Note: the PDK is modified. The flow below ran on IHP SG13G2 with a modified .lib file, in which the cells' delays, pin capacitances and power were randomly rescaled. The results are therefore not those of the original IHP SG13G2. The other PDK files (.lef, .gds, wire RC) are unchanged.

===== src/rtl/keypad_debounce8.sv =====
// keypad_debounce8: synchronises and debounces eight raw button lines and
// presents a single accepted press as a held one-hot vector plus a strobe.
//
// Ports:
//   clk        rising-edge clock
//   rst        asynchronous active-high reset
//   raw[7:0]   raw button lines, active high, asynchronous to clk
//   key[7:0]   one-hot accepted key, held while the key is down
//   key_valid  one-cycle strobe on each newly accepted press (and repeats)
//   busy       high while a key is accepted (PRESSED or RELEASE)
//
// Optional feature: define KEY_REPEAT_EN to re-strobe key_valid every
// REPEAT_CYCLES cycles while the accepted key remains held.
module keypad_debounce8 #(
    parameter int unsigned DEBOUNCE_CYCLES = 4,
    parameter int unsigned REPEAT_CYCLES   = 16
) (
    input  logic       clk,
    input  logic       rst,
    input  logic [7:0] raw,
    output logic [7:0] key,
    output logic       key_valid,
    output logic       busy
);

    localparam int unsigned NK = 8;
    localparam int unsigned CW = $clog2(DEBOUNCE_CYCLES + 1);

    // Elaboration-time parameter range check
    if (DEBOUNCE_CYCLES < 1 || DEBOUNCE_CYCLES > 65535 ||
        REPEAT_CYCLES < 2 || REPEAT_CYCLES > 65535) begin : g_bad_param
        $error("keypad_debounce8: parameter out of range");
    end

    typedef enum logic [1:0] {
        S_IDLE    = 2'd0,
        S_PRESSED = 2'd1,
        S_RELEASE = 2'd2
    } state_t;

    logic [NK-1:0]         sync1_q, sync2_q;
    logic [NK-1:0]         db_q, db_d;
    logic [NK-1:0]         db_dly_q;
    logic [NK-1:0][CW-1:0] cnt_q, cnt_d;
    logic [NK-1:0]         rise;
    logic [2:0]            rise_idx;
    state_t                state_q, state_d;
    logic [2:0]            sel_q, sel_d;
    logic [NK-1:0]         key_q, key_d;
    logic                  key_valid_q, key_valid_d;
    logic                  busy_q, busy_d;

`ifdef KEY_REPEAT_EN
    localparam int unsigned RW = $clog2(REPEAT_CYCLES + 1);
    logic [RW-1:0]         rep_q, rep_d, rep_inc;
`endif

    // Per-line debounce: toggle db only after DEBOUNCE_CYCLES differing samples
    always_comb begin
        db_d  = db_q;
        cnt_d = cnt_q;
        for (int k = 0; k < NK; k++) begin
            if (sync2_q[k] == db_q[k]) begin
                cnt_d[k] = '0;
            end else if (cnt_q[k] + CW'(1) == CW'(DEBOUNCE_CYCLES)) begin
                db_d[k]  = ~db_q[k];
                cnt_d[k] = '0;
            end else begin
                cnt_d[k] = cnt_q[k] + CW'(1);
            end
        end
    end

    // Rising edges of debounced lines; highest index wins
    assign rise = db_q & ~db_dly_q;

    always_comb begin
        rise_idx = 3'd0;
        for (int k = 0; k < NK; k++) begin
            if (rise[k]) rise_idx = 3'(k);
        end
    end

    // Next-state and registered-output logic
    always_comb begin
        state_d     = state_q;
        sel_d       = sel_q;
        key_d       = key_q;
        key_valid_d = 1'b0;
`ifdef KEY_REPEAT_EN
        rep_d       = rep_q;
        rep_inc     = rep_q + RW'(1);
`endif
        unique case (state_q)
            S_IDLE: begin
                key_d = '0;
                if (|rise) begin
                    sel_d       = rise_idx;
                    key_d       = NK'(1) << rise_idx;
                    key_valid_d = 1'b1;
                    state_d     = S_PRESSED;
`ifdef KEY_REPEAT_EN
                    rep_d       = '0;
`endif
                end
            end
            S_PRESSED: begin
                if (!db_q[sel_q]) begin
                    key_d   = '0;
                    state_d = S_RELEASE;
                end
`ifdef KEY_REPEAT_EN
                else if (rep_inc == RW'(REPEAT_CYCLES)) begin
                    key_valid_d = 1'b1;
                    rep_d       = '0;
                end else begin
                    rep_d = rep_inc;
                end
`endif
            end
            S_RELEASE: begin
                key_d   = '0;
                state_d = S_IDLE;
            end
            default: begin
                key_d   = '0;
                state_d = S_IDLE;
            end
        endcase
        busy_d = (state_d != S_IDLE);
    end

    // State and datapath registers
    always_ff @(posedge clk or posedge rst) begin
        if (rst) begin
            sync1_q     <= '0;
            sync2_q     <= '0;
            db_q        <= '0;
            db_dly_q    <= '0;
            cnt_q       <= '0;
            state_q     <= S_IDLE;
            sel_q       <= 3'd0;
            key_q       <= '0;
            key_valid_q <= 1'b0;
            busy_q      <= 1'b0;
`ifdef KEY_REPEAT_EN
            rep_q       <= '0;
`endif
        end else begin
            sync1_q     <= raw;
            sync2_q     <= sync1_q;
            db_q        <= db_d;
            db_dly_q    <= db_q;
            cnt_q       <= cnt_d;
            state_q     <= state_d;
            sel_q       <= sel_d;
            key_q       <= key_d;
            key_valid_q <= key_valid_d;
            busy_q      <= busy_d;
`ifdef KEY_REPEAT_EN
            rep_q       <= rep_d;
`endif
        end
    end

    assign key       = key_q;
    assign key_valid = key_valid_q;
    assign busy      = busy_q;

endmodule


===== config.mk =====
export PLATFORM = ihp-sg13g2
export DESIGN_NAME = keypad_debounce8
export DESIGN_NICKNAME = d
export VERILOG_FILES = /design/src/rtl/keypad_debounce8.sv
export SDC_FILE = /design/constraint.sdc
export NUM_CORES = 1
export LEC_CHECK = 0
export CORE_MARGIN = 24
export CORE_UTILIZATION = 35
export CTS_CLUSTER_SIZE = 5
export DETAILED_ROUTE_END_ITERATION = 12
export DONT_BUFFER_PORTS = 1
export LIB_FILES = /design/modified/sg13g2_stdcell_typ_1p20V_25C.lib
export PLACE_DENSITY = 0.5
export SETUP_SLACK_MARGIN = 0.2
export SLEW_MARGIN = 5
export SYNTH_ARGS = -nofsm -noshare
export SYNTH_HDL_FRONTEND = slang
export SYNTH_SLANG_ARGS = --single-unit

===== constraint.sdc =====
create_clock -name clk -period 2.5 [get_ports clk]
set_clock_uncertainty 0.15 [all_clocks]
set_input_delay 0.375 -clock clk [delete_from_list [all_inputs] [get_ports clk]]
set_output_delay 0.375 -clock clk [all_outputs]
set_load 0.01 [all_outputs]

===== ihp-sg13g2_excerpts/config.mk =====
# From ihp-sg13g2/config.mk (excerpt)
# A value set with ?= is a default, which the design's own settings replace.
export DONT_USE_CELLS += \
sg13g2_lgcp_1 \
sg13g2_sighold \
sg13g2_slgcp_1 \
sg13g2_dfrbp_2
export MIN_ROUTING_LAYER    ?= Metal2
export MAX_ROUTING_LAYER    ?= Metal5

===== ihp-sg13g2_excerpts/tech.lef =====
# From ihp-sg13g2/lef/sg13g2_tech.lef (excerpt)
LAYER Metal2
  TYPE ROUTING ;
  DIRECTION VERTICAL ;
  PITCH 0.48 ;
  WIDTH 0.20 ;
END Metal2
LAYER Metal3
  TYPE ROUTING ;
  DIRECTION HORIZONTAL ;
  PITCH 0.42 ;
  WIDTH 0.20 ;
END Metal3
LAYER Metal4
  TYPE ROUTING ;
  DIRECTION VERTICAL ;
  PITCH 0.48 ;
  WIDTH 0.20 ;
END Metal4
LAYER Metal5
  TYPE ROUTING ;
  DIRECTION HORIZONTAL ;
  PITCH 0.42 ;
  WIDTH 0.20 ;
END Metal5
# From ihp-sg13g2/lef/sg13g2_stdcell.lef (excerpt)
SITE CoreSite
  CLASS CORE ;
  SIZE 0.48 BY 3.78 ;
END CoreSite

===== ihp-sg13g2_excerpts/setRC.tcl =====
# From ihp-sg13g2/setRC.tcl (excerpt)
# kohm/um and pF/um, for estimates until the routed wires are extracted.
set_layer_rc -layer Metal2 -resistance 2.53519E-03 -capacitance 1.69121E-04
set_layer_rc -layer Metal3 -resistance 1.54329E-03 -capacitance 1.82832E-04
set_layer_rc -layer Metal4 -resistance 6.31424E-04 -capacitance 1.66454E-04
set_layer_rc -layer Metal5 -resistance 6.84051E-04 -capacitance 8.57431E-05
set_wire_rc -signal -resistance 2.07259E-03 -capacitance 1.73072E-04
set_wire_rc -clock -resistance 2.48603E-03 -capacitance 1.44812E-04

===== ihp-sg13g2_excerpts/modified/cells.lib =====
/* Modified .lib (not the original IHP SG13G2 values) */
/* An excerpt, not the whole library; the values are the modified ones that the flow read. Cells:
   for some kinds of gate, the type with the most instances after synthesis (run 1). It also covers
   part of the worst setup path after synthesis (run 1). Delay tables are given for some arcs of
   that path, cut to the rows and columns near its slews and loads. Where several tables fit an
   arc's edges, the slowest sets its delay; tables that set no delay on this path are left out. The
   other tables are samples, cut to their first index points. Everything else is left out. */
/* /design/modified/sg13g2_stdcell_typ_1p20V_25C.lib (modified) */
library (sg13g2_stdcell_typ_1p20V_25C) {
  delay_model : table_lookup;
  capacitive_load_unit (1,pf);
  leakage_power_unit : "1pW";
  time_unit : "1ns";
  voltage_unit : "1V";
  nom_voltage : 1.2;
  power_lut_template (POWER_7x7ds1) {
    variable_1 : input_transition_time;
    variable_2 : total_output_net_capacitance;
  }
  lu_table_template (TIMING_DELAY_7x7ds1) {
    variable_1 : input_net_transition;
    variable_2 : total_output_net_capacitance;
  }
  power_lut_template (passive_POWER_7x1ds1) {
    variable_1 : input_transition_time;
  }
  cell (sg13g2_a21o_1) {
    area : 12.7008;
    cell_leakage_power : 148.798;
    pin (X) {
      direction : "output";
      function : "((A1*A2)+B1)";
      max_capacitance : 0.3;
    }
    pin (A1) {
      direction : "input";
      capacitance : 0.00225559;
    }
    pin (A2) {
      direction : "input";
      capacitance : 0.00233009;
    }
    pin (B1) {
      direction : "input";
      capacitance : 0.00218425;
    }
  }
  cell (sg13g2_a21o_2) {
    area : 14.5152;
    pin (X) {
      direction : "output";
      function : "((A1*A2)+B1)";
      max_capacitance : 0.6;
      timing () {
        related_pin : "A1";
        timing_sense : positive_unate;
        timing_type : combinational;
        when : "!B1";
        cell_rise (TIMING_DELAY_7x7ds1) {
          index_1 ("0.174, 0.3294");
          index_2 ("0.001, 0.0468");
          values ( \
            "0.119511, 0.182231", \
            "0.151011, 0.216786" \
          );
        }
      }
    }
    pin (A1) {
      direction : "input";
      capacitance : 0.00240595;
    }
    pin (A2) {
      direction : "input";
      capacitance : 0.00240068;
    }
    pin (B1) {
      direction : "input";
      capacitance : 0.00228128;
    }
  }
  cell (sg13g2_and2_1) {
    area : 9.072;
    cell_leakage_power : 86.6943;
    pin (X) {
      direction : "output";
      function : "(A*B)";
      max_capacitance : 0.3;
      timing () {
        related_pin : "A";
        timing_sense : positive_unate;
        timing_type : combinational;
        cell_rise (TIMING_DELAY_7x7ds1) {
          index_1 ("0.0186, 0.0966");
          index_2 ("0.001, 0.0234");
          values ( \
            "0.0696124, 0.141836", \
            "0.103412, 0.176657" \
          );
        }
      }
    }
    pin (A) {
      direction : "input";
      capacitance : 0.00251713;
    }
    pin (B) {
      direction : "input";
      capacitance : 0.00251076;
    }
  }
  cell (sg13g2_dfrbpq_1) {
    area : 48.9888;
    cell_leakage_power : 469.675;
    pin (Q) {
      direction : "output";
      function : "IQ";
      max_capacitance : 0.3;
      timing () {
        related_pin : "CLK";
        timing_sense : non_unate;
        timing_type : rising_edge;
        cell_fall (TIMING_DELAY_7x7ds1) {
          index_1 ("0.0186, 0.0966");
          index_2 ("0.001, 0.0234");
          values ( \
            "0.115714, 0.156838", \
            "0.143921, 0.18514" \
          );
        }
      }
    }
    pin (CLK) {
      direction : "input";
      capacitance : 0.00288047;
      internal_power () {
        rise_power (passive_POWER_7x1ds1) {
          index_1 ("0.0186, 0.0966, 0.174");
          values ( \
            "0.013919, 0.0134322, 0.0134655" \
          );
        }
      }
    }
    pin (D) {
      direction : "input";
      capacitance : 0.0014764;
    }
    pin (RESET_B) {
      direction : "input";
      capacitance : 0.00529013;
    }
    ff (IQ,IQN) {
      clear : "RESET_B'";
      clocked_on : "CLK";
      next_state : "D";
    }
  }
  cell (sg13g2_inv_1) {
    area : 5.4432;
    cell_leakage_power : 62.3732;
    pin (Y) {
      direction : "output";
      function : "!(A)";
      max_capacitance : 0.3;
      timing () {
        related_pin : "A";
        timing_sense : negative_unate;
        timing_type : combinational;
        cell_rise (TIMING_DELAY_7x7ds1) {
          index_1 ("0.0186, 0.0966");
          index_2 ("0.001, 0.0234");
          values ( \
            "0.0178913, 0.0738603", \
            "0.0346551, 0.11082" \
          );
        }
      }
    }
    pin (A) {
      direction : "input";
      capacitance : 0.00203589;
    }
  }
  cell (sg13g2_mux2_1) {
    area : 18.144;
    cell_leakage_power : 266.046;
    pin (X) {
      direction : "output";
      function : "(!S*A0)+(S*A1)";
      max_capacitance : 0.3;
      timing () {
        related_pin : "S";
        timing_sense : negative_unate;
        timing_type : combinational;
        when : "(A0 * !A1)";
        cell_fall (TIMING_DELAY_7x7ds1) {
          index_1 ("0.0186, 0.0966");
          index_2 ("0.001, 0.0234, 0.039");
          values ( \
            "0.0900946, 0.133045, 0.156527", \
            "0.111795, 0.154698, 0.17826" \
          );
        }
      }
    }
    pin (A0) {
      direction : "input";
      capacitance : 0.00239127;
    }
    pin (A1) {
      direction : "input";
      capacitance : 0.00248076;
    }
    pin (S) {
      direction : "input";
      capacitance : 0.00434327;
    }
  }
  cell (sg13g2_nand2_1) {
    area : 7.2576;
    cell_leakage_power : 91.8075;
    pin (Y) {
      direction : "output";
      function : "!(A*B)";
      max_capacitance : 0.3;
      timing () {
        related_pin : "A";
        timing_sense : negative_unate;
        timing_type : combinational;
        cell_rise (TIMING_DELAY_7x7ds1) {
          index_1 ("0.0186, 0.0966");
          index_2 ("0.001, 0.0234");
          values ( \
            "0.0197647, 0.0755685", \
            "0.0380239, 0.112676" \
          );
        }
      }
    }
    pin (A) {
      direction : "input";
      capacitance : 0.00242418;
    }
    pin (B) {
      direction : "input";
      capacitance : 0.00250162;
    }
  }
  cell (sg13g2_nor2_1) {
    area : 7.2576;
    cell_leakage_power : 63.8511;
    pin (Y) {
      direction : "output";
      function : "!(A+B)";
      max_capacitance : 0.3;
      internal_power () {
        related_pin : "B";
        rise_power (POWER_7x7ds1) {
          index_1 ("0.0186, 0.0966, 0.174");
          index_2 ("0.001, 0.0234, 0.039");
          values ( \
            "0.00223291, 0.00265055, 0.00265306", \
            "0.00214952, 0.00239736, 0.00243286", \
            "0.00230356, 0.00237525, 0.00239428" \
          );
        }
      }
    }
    pin (A) {
      direction : "input";
      capacitance : 0.00297987;
    }
    pin (B) {
      direction : "input";
      capacitance : 0.00286068;
    }
  }
  cell (sg13g2_nor2b_2) {
    area : 12.7008;
    pin (Y) {
      direction : "output";
      function : "!(A+!B_N)";
      max_capacitance : 0.6;
      timing () {
        related_pin : "B_N";
        timing_sense : positive_unate;
        timing_type : combinational;
        cell_fall (TIMING_DELAY_7x7ds1) {
          index_1 ("0.0186, 0.0966");
          index_2 ("0.001, 0.0468");
          values ( \
            "0.0798565, 0.147946", \
            "0.121798, 0.191083" \
          );
        }
      }
    }
    pin (A) {
      direction : "input";
      capacitance : 0.00555822;
    }
    pin (B_N) {
      direction : "input";
      capacitance : 0.00262686;
    }
  }
  cell (sg13g2_nor4_2) {
    area : 21.7728;
    pin (Y) {
      direction : "output";
      function : "!(A+B+C+D)";
      max_capacitance : 0.6;
      timing () {
        related_pin : "A";
        timing_sense : negative_unate;
        timing_type : combinational;
        cell_rise (TIMING_DELAY_7x7ds1) {
          index_1 ("0.0186, 0.0966");
          index_2 ("0.001, 0.0468");
          values ( \
            "0.126773, 0.44017", \
            "0.155792, 0.469817" \
          );
        }
      }
    }
    pin (A) {
      direction : "input";
      capacitance : 0.0056437;
    }
    pin (B) {
      direction : "input";
      capacitance : 0.00560282;
    }
    pin (C) {
      direction : "input";
      capacitance : 0.00555862;
    }
    pin (D) {
      direction : "input";
      capacitance : 0.00542329;
    }
  }
  cell (sg13g2_o21ai_1) {
    area : 9.072;
    cell_leakage_power : 136.771;
    pin (Y) {
      direction : "output";
      function : "!((A1+A2)*B1)";
      max_capacitance : 0.3;
      timing () {
        related_pin : "A1";
        timing_sense : negative_unate;
        timing_type : combinational;
        cell_rise (TIMING_DELAY_7x7ds1) {
          index_1 ("0.0186, 0.0966");
          index_2 ("0.001, 0.0234, 0.039");
          values ( \
            "0.0701836, 0.234808, 0.347533", \
            "0.100116, 0.268834, 0.381856" \
          );
        }
      }
    }
    pin (A1) {
      direction : "input";
      capacitance : 0.00333783;
    }
    pin (A2) {
      direction : "input";
      capacitance : 0.00330719;
    }
    pin (B1) {
      direction : "input";
      capacitance : 0.00317753;
    }
  }
  cell (sg13g2_or2_1) {
    area : 9.072;
    cell_leakage_power : 137.874;
    pin (X) {
      direction : "output";
      function : "(A+B)";
      max_capacitance : 0.3;
      timing () {
        related_pin : "A";
        timing_sense : positive_unate;
        timing_type : combinational;
        cell_rise (TIMING_DELAY_7x7ds1) {
          index_1 ("0.0186, 0.0966");
          index_2 ("0.001, 0.0234");
          values ( \
            "0.0552394, 0.119894", \
            "0.0916598, 0.156827" \
          );
        }
      }
    }
    pin (A) {
      direction : "input";
      capacitance : 0.00180219;
    }
    pin (B) {
      direction : "input";
      capacitance : 0.0016769;
    }
  }
  cell (sg13g2_xnor2_1) {
    area : 14.5152;
    cell_leakage_power : 124.651;
    pin (Y) {
      direction : "output";
      function : "!(A^B)";
      max_capacitance : 0.3;
      timing () {
        related_pin : "A";
        timing_sense : non_unate;
        timing_type : combinational;
        cell_rise (TIMING_DELAY_7x7ds1) {
          index_1 ("0.0186, 0.0966, 0.174");
          index_2 ("0.001, 0.0234");
          values ( \
            "0.0386212, 0.132355", \
            "0.0581758, 0.155194", \
            "0.0703235, 0.174921" \
          );
        }
      }
      internal_power () {
        related_pin : "B";
        rise_power (POWER_7x7ds1) {
          index_1 ("0.0186, 0.0966");
          index_2 ("0.001, 0.0234, 0.039");
          values ( \
            "0.00851149, 0.00847611, 0.00828301", \
            "0.00815069, 0.00831938, 0.00827839" \
          );
        }
      }
    }
    pin (A) {
      direction : "input";
      capacitance : 0.00601532;
    }
    pin (B) {
      direction : "input";
      capacitance : 0.00544449;
    }
  }
}

# results with the modified .lib
# The excerpt's cells in the synthesized netlist (run 1)
[synth_cells_by_type] cell="dfrbpq_1" n=71 area_um2=3478.2
[synth_cells_by_type] cell="nor2_1" n=36 area_um2=261.3
[synth_cells_by_type] cell="nand2_1" n=17 area_um2=123.4
[synth_cells_by_type] cell="xnor2_1" n=16 area_um2=232.2
[synth_cells_by_type] cell="mux2_1" n=12 area_um2=217.7
[synth_cells_by_type] cell="o21ai_1" n=10 area_um2=90.7
[synth_cells_by_type] cell="nor2b_2" n=5 area_um2=63.5
[synth_cells_by_type] cell="a21o_1" n=4 area_um2=50.8
[synth_cells_by_type] cell="and2_1" n=3 area_um2=27.2
[synth_cells_by_type] cell="or2_1" n=2 area_um2=18.1
[synth_cells_by_type] cell="inv_1" n=2 area_um2=10.9
[synth_cells_by_type] cell="nor4_2" n=1 area_um2=21.8
[synth_cells_by_type] cell="a21o_2" n=1 area_um2=14.5
[synth_cells_by_type] cell="other types (10)" n=25 area_um2=290.3
[synth_cells_by_type] cell="all cells" n=205 area_um2=4900.7

# Worst setup path after synthesis (run 1), arc by arc
# OpenSTA, ideal clock, no wires.
[synth_path_start] path_type="reg-to-reg" launch_clk_at_ns=0.0000
[synth_path_arcs] cell="dfrbpq_1" pins="CLK->Q" edge_in_out="rise->fall" input_slew_ns=0.0000 fanout=6 load_pF=0.0173 arc_delay_ns=0.1389
[synth_path_arcs] cell="nor2b_2" pins="B_N->Y" edge_in_out="fall->fall" input_slew_ns=0.0459 fanout=3 load_pF=0.0117 arc_delay_ns=0.1106
[synth_path_arcs] cell="nor4_2" pins="A->Y" edge_in_out="fall->rise" input_slew_ns=0.0415 fanout=4 load_pF=0.0111 arc_delay_ns=0.2042
[synth_path_arcs] cell="a21o_2" pins="A1->X" edge_in_out="rise->rise" input_slew_ns=0.1773 fanout=5 load_pF=0.0161 arc_delay_ns=0.1409
[synth_path_arcs] cell="mux2_1" pins="S->X" edge_in_out="rise->fall" input_slew_ns=0.0428 fanout=1 load_pF=0.0015 arc_delay_ns=0.0978
[synth_capture] t_arrival_ns=0.6923 required_time_ns=2.2616 setup_slack_ns=1.5692

# results with the modified .lib
==> impl_metrics.env, run 1 <==
export IMPL_drive_gt1_share_pct=13.9
export IMPL_grt_antenna_before_repair=0
export IMPL_yosys_area_top_type="dfrbpq_1"
export IMPL_grt_usage_pct=3.35
export IMPL_holdPathEnd="sync2_q[6]"
export IMPL_worstPathMaxFanout=6
export IMPL_gp_congestion=0.487
export IMPL_maxCapViolations=0
export IMPL_slew_headroom_pct=90.6
export IMPL_io_pins=20
export IMPL_ys_types=23
export IMPL_nNetsFinal=262
export IMPL_yosysWarnings=1
export IMPL_diodes=0
export IMPL_final_setup_tns_ns=0
export IMPL_netlist_area_um2=4900
export IMPL_cts_made_buffers=17
export IMPL_leakagePower_nw=398
export IMPL_yosysTopAreaCellShare_pct=71.0
export IMPL_die_area_um2=27700
export IMPL_syn_nets=215
export IMPL_worst_slew_pin_transition_ns=0.236
export IMPL_avgSynthCellArea_um2=23.9
export IMPL_yosysMostFrequentCell="dfrbpq_1"
export IMPL_r2r_cells=4
export IMPL_syn_to_final_growth_pct=17.6
export IMPL_grt_pass1_wl_um=10100
export IMPL_min_period_ns=1.04
export IMPL_wl_um=6090
export IMPL_power_density_nw_per_um2=788
export IMPL_violations="hold timing, fanout limit"
export IMPL_yosys_register_bits=71
export IMPL_clkLatencyLatePin_ns=0.34
export IMPL_fp_dieH_um=166
export IMPL_via_count=1495
export IMPL_cp_start_kind="register"
export IMPL_period_share_pct=41.7
export IMPL_yosys_most_used_dff="dfrbpq_1"
export IMPL_synth_area_leaders="dfrbpq_1 71%, nor2_1 5.3%, xnor2_1 4.7%, mux2_1 4.4%, nand2_1 2.5%"
export IMPL_synth_cells=205
export IMPL_ir_drop_mv=8.91
export IMPL_grt_overflow_total=0
export IMPL_rows=30
export IMPL_portBuffers=0
export IMPL_hp_class="reg -> reg"
export IMPL_whs_path_depth=0
export IMPL_postRouteAntennaNets=0
export IMPL_status="finished with violations"
export IMPL_endpoint_kind="register"
export IMPL_crit_buf_inv=0
export IMPL_viasPerCell=5.77
export IMPL_critical_path_top_delay_family="simple AND/OR/NAND/NOR gates"
export IMPL_tritoncts="built"
export IMPL_dr_pass1_iters=4
export IMPL_hold_viol_final=1
export IMPL_taps=0
export IMPL_cts_resized=0
export IMPL_cp_data_required_time_ns=2.58
export IMPL_drc=0
export IMPL_fp_dieW_um=166
export IMPL_cts_root_buf="buf_4"
export IMPL_max_freq_ghz=0.960
export IMPL_path_clk_slew_ns=0.04
export IMPL_dp_hpwl_um=4400
export IMPL_reg2reg_slack_ns=1.46
export IMPL_worstReg2RegStart="db_q[6]"
export IMPL_holdCritStartpoint="sync1_q[6]"
export IMPL_path_class="reg -> reg"
export IMPL_drv_fanout=1
export IMPL_avgRoutedWirePerCell_um=23.5
export IMPL_synth_commonest_cells="71 x dfrbpq_1, 36 x nor2_1, 17 x nand2_1"
export IMPL_timing_rr_end="key[2]"
export IMPL_max_stage_delay_ns=0.25
export IMPL_grt_max_degree=17
export IMPL_holdWs_ns=-0.00154
export IMPL_cts_max_level=4
export IMPL_clkSinkCount=71
export IMPL_clockBufferDepth=2
export IMPL_drt_iter0_markers=58
export IMPL_core_area_um2=13400
export IMPL_ys_seq_area_share_pct=71.0
export IMPL_rsz0062_at_grt="no"
export IMPL_initial_utilization_pct=36.6
export IMPL_critical_path_arrival_ns=1.13
export IMPL_slew_viol_final=0
export IMPL_cp_cell_sequence="nor2b_2 > nor4_2 > nand3b_1 > o21ai_1"
export IMPL_crit_path_top_delay_cell="nor4_2"
export IMPL_setup_viol=0
export IMPL_grt_pass1_vias=1658
## worst max-delay path by stage
stage | from | endpoint | slack (ns) | cells past startpoint
final | db_q[6] | key[2] | 1.46 | 4
after global placement | rst | key[1] | 1.09 | 4
after floorplan | rst | busy | 0.75 | 1
after global routing | db_q[4] | key[2] | 1.34 | 4
after CTS | rst | key[4] | 1.44 | 4
after detailed placement | rst | key[1] | 1.09 | 4
## final cells by class
cell class | instances | area (µm²)
Inverter | 2 | 10.9
Timing Repair Buffer | 28 | 341
Multi-Input combinational cell | 132 | 1410
Sequential cell | 71 | 3480
Clock buffer | 26 | 523
Fill cell | 782 | 7630
## cells by family after synthesis
family,synth area share [%]
buffers and inverters,0.222
flip-flops,71.0
AND/OR/NAND/NOR,14.7
XOR/XNOR,4.74
AO/OA/AOI/OAI,3.37
multiplexers,6.03
## registers in the layout, indices dropped and copies added, names as in the netlist
name       flops
sel_q          3
sync1_q        8
state_q        2
cnt_q         24
db_q           8
db_dly_q       8
sync2_q        8
busy           1
key            8
key_valid      1
## power by group
group / internal, mW / total, mW / switching, mW
Combinational: 0.445 / 0.739 / 0.294
Clock: 0.817 / 1.11 / 0.293
Sequential: 2.53 / 2.70 / 0.168
## worst reg2reg max path: cells and delay by family, from the launching register on
family           cells  stage delay, ns
AND/OR/NAND/NOR      3            0.51
flip-flops           1            0.16
AO/OA/AOI/OAI        1            0.11
## metal layers
metal / GRT usage [%] / wire length, µm
Metal3: 5.68 / 2770
Metal5: 0 / 0
Metal2: 7.95 / 3280
Metal4: 0 / 43
## metrics by stage
stage          area [µm²]  worst slack (ns)  cells  util [%]  power [mW]
4_1_cts              5760              1.44    259      43.0        4.59
5_1_grt              5760              1.34    259      43.0        4.74
6_report             5760              1.46    259      43.0        4.54
3_3_place_gp         5000              1.09    218      37.3        3.46
3_5_place_dp         5000              1.09    218      37.3        3.45
2_1_floorplan        4900             0.748    205         -        3.29
## cell usage in the layout (no fill, tap or decap), types with 10 or more instances in the layout
cell           instances
dfrbpq_1              71
nor2_1                36
nand2_1               17
xnor2_1               16
buf_8                 16
dlygate4sd3_1         15
mux2_1                12
buf_1                 12
o21ai_1               10
buf_4                 10
## timing repair
action	4_1_cts	5_1_grt
hold endpoints to repair	15	0
hold buffers	15	0
setup buffers	0	0
Power figures use the tool's default switching activity.
==> run 2: changes to the inputs <==
--- a/config.mk
+++ b/config.mk
@@ -11,7 +11,7 @@
 export DETAILED_ROUTE_END_ITERATION = 12
 export DONT_BUFFER_PORTS = 1
 export LIB_FILES = /design/modified/sg13g2_stdcell_typ_1p20V_25C.lib
-export PLACE_DENSITY = 0.5
+export PLACE_DENSITY = 0.52
 export SETUP_SLACK_MARGIN = 0.2
 export SLEW_MARGIN = 5
 export SYNTH_ARGS = -nofsm -noshare
==> constraint.sdc (replaced) <==
create_clock -name clk -period 0.9 [get_ports clk]
set_clock_uncertainty 0.15 [all_clocks]
set_input_delay 0.135 -clock clk [delete_from_list [all_inputs] [get_ports clk]]
set_output_delay 0.135 -clock clk [all_outputs]
set_load 0.01 [all_outputs]
# results with the modified .lib
==> run 2 against run 1 <==
Net effect:
- the flow finishes with violations (hold timing, fanout limit, setup timing)
- critical path depth rose by 1
- final area up 3.7%
- register-to-register slack worse by 1.5 ns
- total power increased to 2.9 times the previous value
- global-route usage rose by 0.12 points
- final cell count grew 9.3%
- non-clock buffer count up 18
- critical path type unchanged
- sequential cell count unchanged
- highest routed layer unchanged
- die area is the same
- maximum frequency up 6.1%
- worst setup slack lost 1.5 ns
- critical endpoint is now sel_q[2]
- first-iteration DRC count is 8.6% lower
==> impl_metrics.env, run 2 (synthesized netlist as in run 1, its figures left out) <==
export IMPL_cts_root_buf="buf_4"
export IMPL_rows=30
export IMPL_max_flop_register="cnt_q"
export IMPL_gp_congestion=0.486
export IMPL_clockBufferDepth=2
export IMPL_violations="hold timing, fanout limit, setup timing"
export IMPL_worstPathMaxFanout=4
export IMPL_worst_slew_pin_transition_ns=0.236
export IMPL_rsz0062_at_grt="yes"
export IMPL_cp_cell_sequence="nor2b_2 > nor4_2 > buf_1 > buf_1 > o21ai_1"
export IMPL_hold_viol_final=8
export IMPL_setup_viol=16
export IMPL_clkLatencyLatePin_ns=0.33
export IMPL_fp_dieW_um=166
export IMPL_io_pins=20
export IMPL_portBuffers=0
export IMPL_critical_path_arrival_ns=1.07
export IMPL_taps=0
export IMPL_period_share_pct=109
export IMPL_cp_data_required_time_ns=0.99
export IMPL_drt_iter0_markers=53
export IMPL_cts_max_level=4
export IMPL_slew_viol_final=0
export IMPL_diodes=0
export IMPL_crit_path_top_delay_cell="nor4_2"
export IMPL_dp_hpwl_um=4590
export IMPL_status="finished with violations"
export IMPL_grt_antenna_before_repair=0
export IMPL_p_total_mw=13.3
export IMPL_ir_drop_mv=18.8
export IMPL_crit_buf_inv=2
export IMPL_grt_pass1_vias=1763
export IMPL_core_area_um2=13400
export IMPL_syn_to_final_growth_pct=22.0
export IMPL_grt_max_degree=17
export IMPL_power_density_nw_per_um2=2220
export IMPL_initial_utilization_pct=36.6
export IMPL_tritoncts="built"
export IMPL_grt_pass1_wl_um=10500
export IMPL_endpoint_kind="register"
export IMPL_crit_top_cell="buf_1"
export IMPL_drv_fanout=1
export IMPL_grt_overflow_total=0
export IMPL_max_freq_ghz=1.02
export IMPL_drive_gt1_share_pct=25.4
export IMPL_cts_made_buffers=17
export IMPL_min_period_ns=0.982
export IMPL_maxCapViolations=0
export IMPL_slew_headroom_pct=90.6
export IMPL_nFillCells=781
export IMPL_fp_dieH_um=166
export IMPL_final_cell_mix="58 x dfrbpq_1, 33 x nor2_1, 25 x buf_1"
export IMPL_avgRoutedWirePerCell_um=22.9
export IMPL_via_count=1563
export IMPL_nNetsFinal=280
export IMPL_largest_reg_flops=24
export IMPL_clkSinkCount=71
export IMPL_path_clk_slew_ns=0.04
export IMPL_path_class="reg -> reg"
export IMPL_cp_start_kind="register"
export IMPL_grt_usage_pct=3.47
export IMPL_die_area_um2=27700
export IMPL_max_stage_delay_ns=0.25
export IMPL_holdWs_ns=-0.00656
export IMPL_viasPerCell=5.52
export IMPL_layout_commonest_cell="dfrbpq_1"
export IMPL_postRouteAntennaNets=0
export IMPL_leakagePower_nw=389
export IMPL_dr_pass1_iters=4
export IMPL_wl_um=6480
export IMPL_hp_class="reg -> reg"
export IMPL_critical_path_top_delay_family="simple AND/OR/NAND/NOR gates"
export IMPL_drc=0
export IMPL_setup_slack_ns=-0.0817
==> run 2: changes by cell type in the layout (fill, tap and decap cells not counted), moves of 2 or more <==
cell           delta
inv_1             -2
dfrbpq_2         +13
buf_2            +15
nor2_2            +3
dlygate4sd3_1     -6
dfrbpq_1         -13
nor2_1            -3
buf_1            +13
==> run 2: where the power goes <==
part           internal, mW  switching [mW]
clock                  2.37           0.856
sequential             7.07           0.393
combinational          1.59           0.981
total                  11.0            2.23
==> run 2: cell type report <==
type	count	area [µm²]	share of cell area [%]
Sequential cell	71	3500	58.6
Clock buffer	32	566	9.47
Multi-Input combinational cell	132	1420	23.8
Timing Repair Buffer	46	468	7.83
Inverter	2	18.1	0.303
==> run 2: final timing paths <==
| kind | endpoint | slack (ns) | from | depth (start not counted) |
|---|---|---|---|---|
| hold / removal | sync2_q[3] | -0.007 | sync1_q[3] | 0 |
| max in group asynchronous | sel_q[1] | 0 | rst | 4 |
| setup reg to reg | sel_q[2] | -0.08 | db_q[5] | 5 |
| setup / recovery | sel_q[2] | -0.08 | db_q[5] | 5 |
| hold reg to reg | sync2_q[3] | -0.007 | sync1_q[3] | 0 |
| min in group asynchronous | sync1_q[1] | 0 | rst | 2 |
==> run 2: through the flow <==
step                      TNS (ns)  utilization, %  worst slack, ns  instances  area (µm²)
after floorplan            -0.0284               -          -0.0142        205        4910
after global placement      -0.292            38.4          -0.0443        235        5140
after detailed placement    -0.333            38.4          -0.0479        235        5140
after CTS                   -0.553            44.1          -0.0521        279        5910
after global routing         -1.88            44.6           -0.130        283        5980
final                       -0.571            44.6          -0.0817        283        5980
==> run 2: routing by layer <==
| layer | GRT usage (%) | vias to the layer above | wire (µm) |
|---|---|---|---|
| Metal1 | - | 888 | - |
| Metal2 | 8.17 | 660 | 3490 |
| Metal4 | 0 | 0 | 52 |
| Metal3 | 5.94 | 15 | 2940 |
| Metal5 | 0 | - | 0 |
==> run 2: timing repair <==
action / CTS / global route
pin swaps: 4 / 5
hold buffers: 9 / 1
setup buffers: 3 / 4
gates resized for setup: 13 / 13
endpoints found under the setup margin: 25 / 100
hold endpoints to repair: 47 / 36
==> run 3: changes to the inputs <==
--- a/config.mk
+++ b/config.mk
@@ -5,14 +5,14 @@
 export SDC_FILE = /design/constraint.sdc
 export NUM_CORES = 1
 export LEC_CHECK = 0
-export CORE_MARGIN = 24
 export CORE_UTILIZATION = 35
 export CTS_CLUSTER_SIZE = 5
 export DETAILED_ROUTE_END_ITERATION = 12
 export DONT_BUFFER_PORTS = 1
 export LIB_FILES = /design/modified/sg13g2_stdcell_typ_1p20V_25C.lib
-export PLACE_DENSITY = 0.52
+export PLACE_DENSITY = 0.5
 export SETUP_SLACK_MARGIN = 0.2
+export SKIP_CTS_REPAIR_TIMING = 1
 export SLEW_MARGIN = 5
 export SYNTH_ARGS = -nofsm -noshare
 export SYNTH_HDL_FRONTEND = slang
==> constraint.sdc (replaced) <==
create_clock -name clk -period 1.1 [get_ports clk]
set_clock_uncertainty 0.15 [all_clocks]
set_input_delay 0.165 -clock clk [delete_from_list [all_inputs] [get_ports clk]]
set_output_delay 0.165 -clock clk [all_outputs]
set_load 0.01 [all_outputs]
# results with the modified .lib
==> run 3 against run 2 <==
Net effect:
- the run ends with hold timing, fanout limit unresolved
- via count is 0.32% higher
- sequential cell count unchanged
- register-to-register slack gained 0.15 ns
- final cell count is 4.9% lower
- final area is 2.3% lower
- combinational power is 24% lower
- die area down 15%
- first-iteration DRC count is 9.4% lower
- total power is 20% lower
- critical endpoint is now sel_q[1]
- largest cell class unchanged
==> impl_metrics.env, run 3 (synthesized netlist as in run 1, its figures left out) <==
export IMPL_max_flop_register="cnt_q"
export IMPL_taps=0
export IMPL_max_stage_delay_ns=0.23
export IMPL_largest_reg_flops=24
export IMPL_grt_overflow_total=0
export IMPL_tritoncts="built"
export IMPL_fp_dieH_um=153
export IMPL_initial_utilization_pct=36.7
export IMPL_wl_metal2_um=3310
export IMPL_cts_max_level=4
export IMPL_dp_slack_ns=0.0932
export IMPL_endpoint_kind="register"
export IMPL_period_share_pct=94.0
export IMPL_cp_data_required_time_ns=1.20
export IMPL_dr_wl_metal4_um=12
export IMPL_fp_dieW_um=153
export IMPL_grt_usage_pct=4.00
export IMPL_slew_viol_final=0
export IMPL_cp_cell_sequence="nor2b_2 > nor4_2 > buf_1 > a21o_2 > mux2_1"
export IMPL_cts_root_buf="buf_4"
export IMPL_setup_viol=0
export IMPL_wl_um=6280
export IMPL_reg2reg_slack_ns=0.07
export IMPL_crit_start="db_q[5]"
export IMPL_critical_path_arrival_ns=1.13
export IMPL_drive_gt1_share_pct=19.3
export IMPL_grt_pass1_vias=1681
export IMPL_portBuffers=0
export IMPL_via_count=1568
export IMPL_utilization_pct=43.8
export IMPL_dp_hpwl_um=4310
export IMPL_power_density_nw_per_um2=1820
export IMPL_viasPerCell=5.83
export IMPL_fin_area_um2=5840
export IMPL_cts_made_buffers=17
export IMPL_hold_viol_final=7
export IMPL_ir_drop_mv=14.7
export IMPL_avgRoutedWirePerCell_um=23.3
export IMPL_leakagePower_nw=394
export IMPL_grt_antenna_before_repair=0
export IMPL_layout_commonest_cell="dfrbpq_1"
export IMPL_crit_path_top_delay_cell="nor4_2"
export IMPL_setup_slack_ns=0.0660
export IMPL_r2r_cells=5
export IMPL_timing_rr_end="sel_q[1]"
export IMPL_routed_wl_metal3_um=2960
export IMPL_die_area_um2=23500
export IMPL_diodes=0
export IMPL_crit_end="sel_q[1]"
export IMPL_clkLatencyLatePin_ns=0.34
export IMPL_rsz0062_at_grt="yes"
export IMPL_cp_start_kind="register"
export IMPL_maxCapViolations=0
export IMPL_holdWs_ns=-0.00364
export IMPL_worst_slew_pin_transition_ns=0.237
export IMPL_io_pins=20
export IMPL_dr_pass1_iters=4
export IMPL_core_area_um2=13300
export IMPL_worstReg2RegStart="db_q[5]"
export IMPL_final_setup_tns_ns=0
export IMPL_worstPathMaxFanout=5
export IMPL_postRouteAntennaNets=0
export IMPL_path_class="reg -> reg"
export IMPL_violations="hold timing, fanout limit"
export IMPL_status="finished with violations"
export IMPL_hp_class="reg -> reg"
export IMPL_grt_pass1_wl_um=10300
export IMPL_postPlaceCellArea_um2=5020
export IMPL_slew_headroom_pct=90.6
export IMPL_clkSinkCount=71
export IMPL_min_period_ns=1.03
export IMPL_grt_max_degree=17
export IMPL_path_clk_slew_ns=0.03
export IMPL_drc=0
export IMPL_rows=30
export IMPL_drv_fanout=1
export IMPL_gp_congestion=0.464
export IMPL_final_cell_mix="65 x dfrbpq_1, 36 x nor2_1, 20 x buf_1"
export IMPL_drt_iter0_markers=48
export IMPL_nNetsFinal=272
export IMPL_p_total_mw=10.6
export IMPL_clockBufferDepth=2
export IMPL_max_freq_ghz=0.967
export IMPL_syn_to_final_growth_pct=19.1
## run 3: worst min path at each step
stage	start	end	cells past startpoint
after floorplan	sync1_q[0]	sync2_q[0]	0
after global placement	sync1_q[0]	sync2_q[0]	0
after detailed placement	sync1_q[3]	sync2_q[3]	0
after CTS	raw[2]	sync1_q[2]	0
after global routing	sync1_q[2]	sync2_q[2]	0
final	sync1_q[5]	sync2_q[5]	0
## run 3: layout make-up
cell class,count,area [µm²]
clock buffer,26,523
inverter,2,18.1
sequential,71,3490
fill,776,7500
multi-input combinational,132,1410
timing repair buffer,38,396
## run 3: per-stage QoR
stage | cells | hold slack [ns]
2_1_floorplan | 205 | -0.0131
6_report | 269 | -0.00364
5_1_grt | 269 | 0.000844
4_1_cts | 244 | -0.321
3_3_place_gp | 218 | -0.0127
3_5_place_dp | 218 | -0.0127
## run 3: critical path: cells and delay by family (launching register included)
kind | cells | cell delay, ns
simple gates | 2 | 0.33
flops | 1 | 0.14
mux | 1 | 0.10
buf+inv | 1 | 0.13
compound gates | 1 | 0.11
## run 3: where the power goes
group / switching (mW) / total, mW / internal [mW]
clock network: 0.679 / 2.53 / 1.86
logic: 0.747 / 1.96 / 1.21
registers: 0.364 / 6.13 / 5.77
total: 1.79 / 10.6 / 8.84
## run 3: routing by layer
metal	vias up	share of wire (%)	global-route usage [%]
Metal5	-	0	0
Metal4	0	0.19	0
Metal3	2	47	7.00
Metal2	705	53	9.26
Metal1	861	-	-
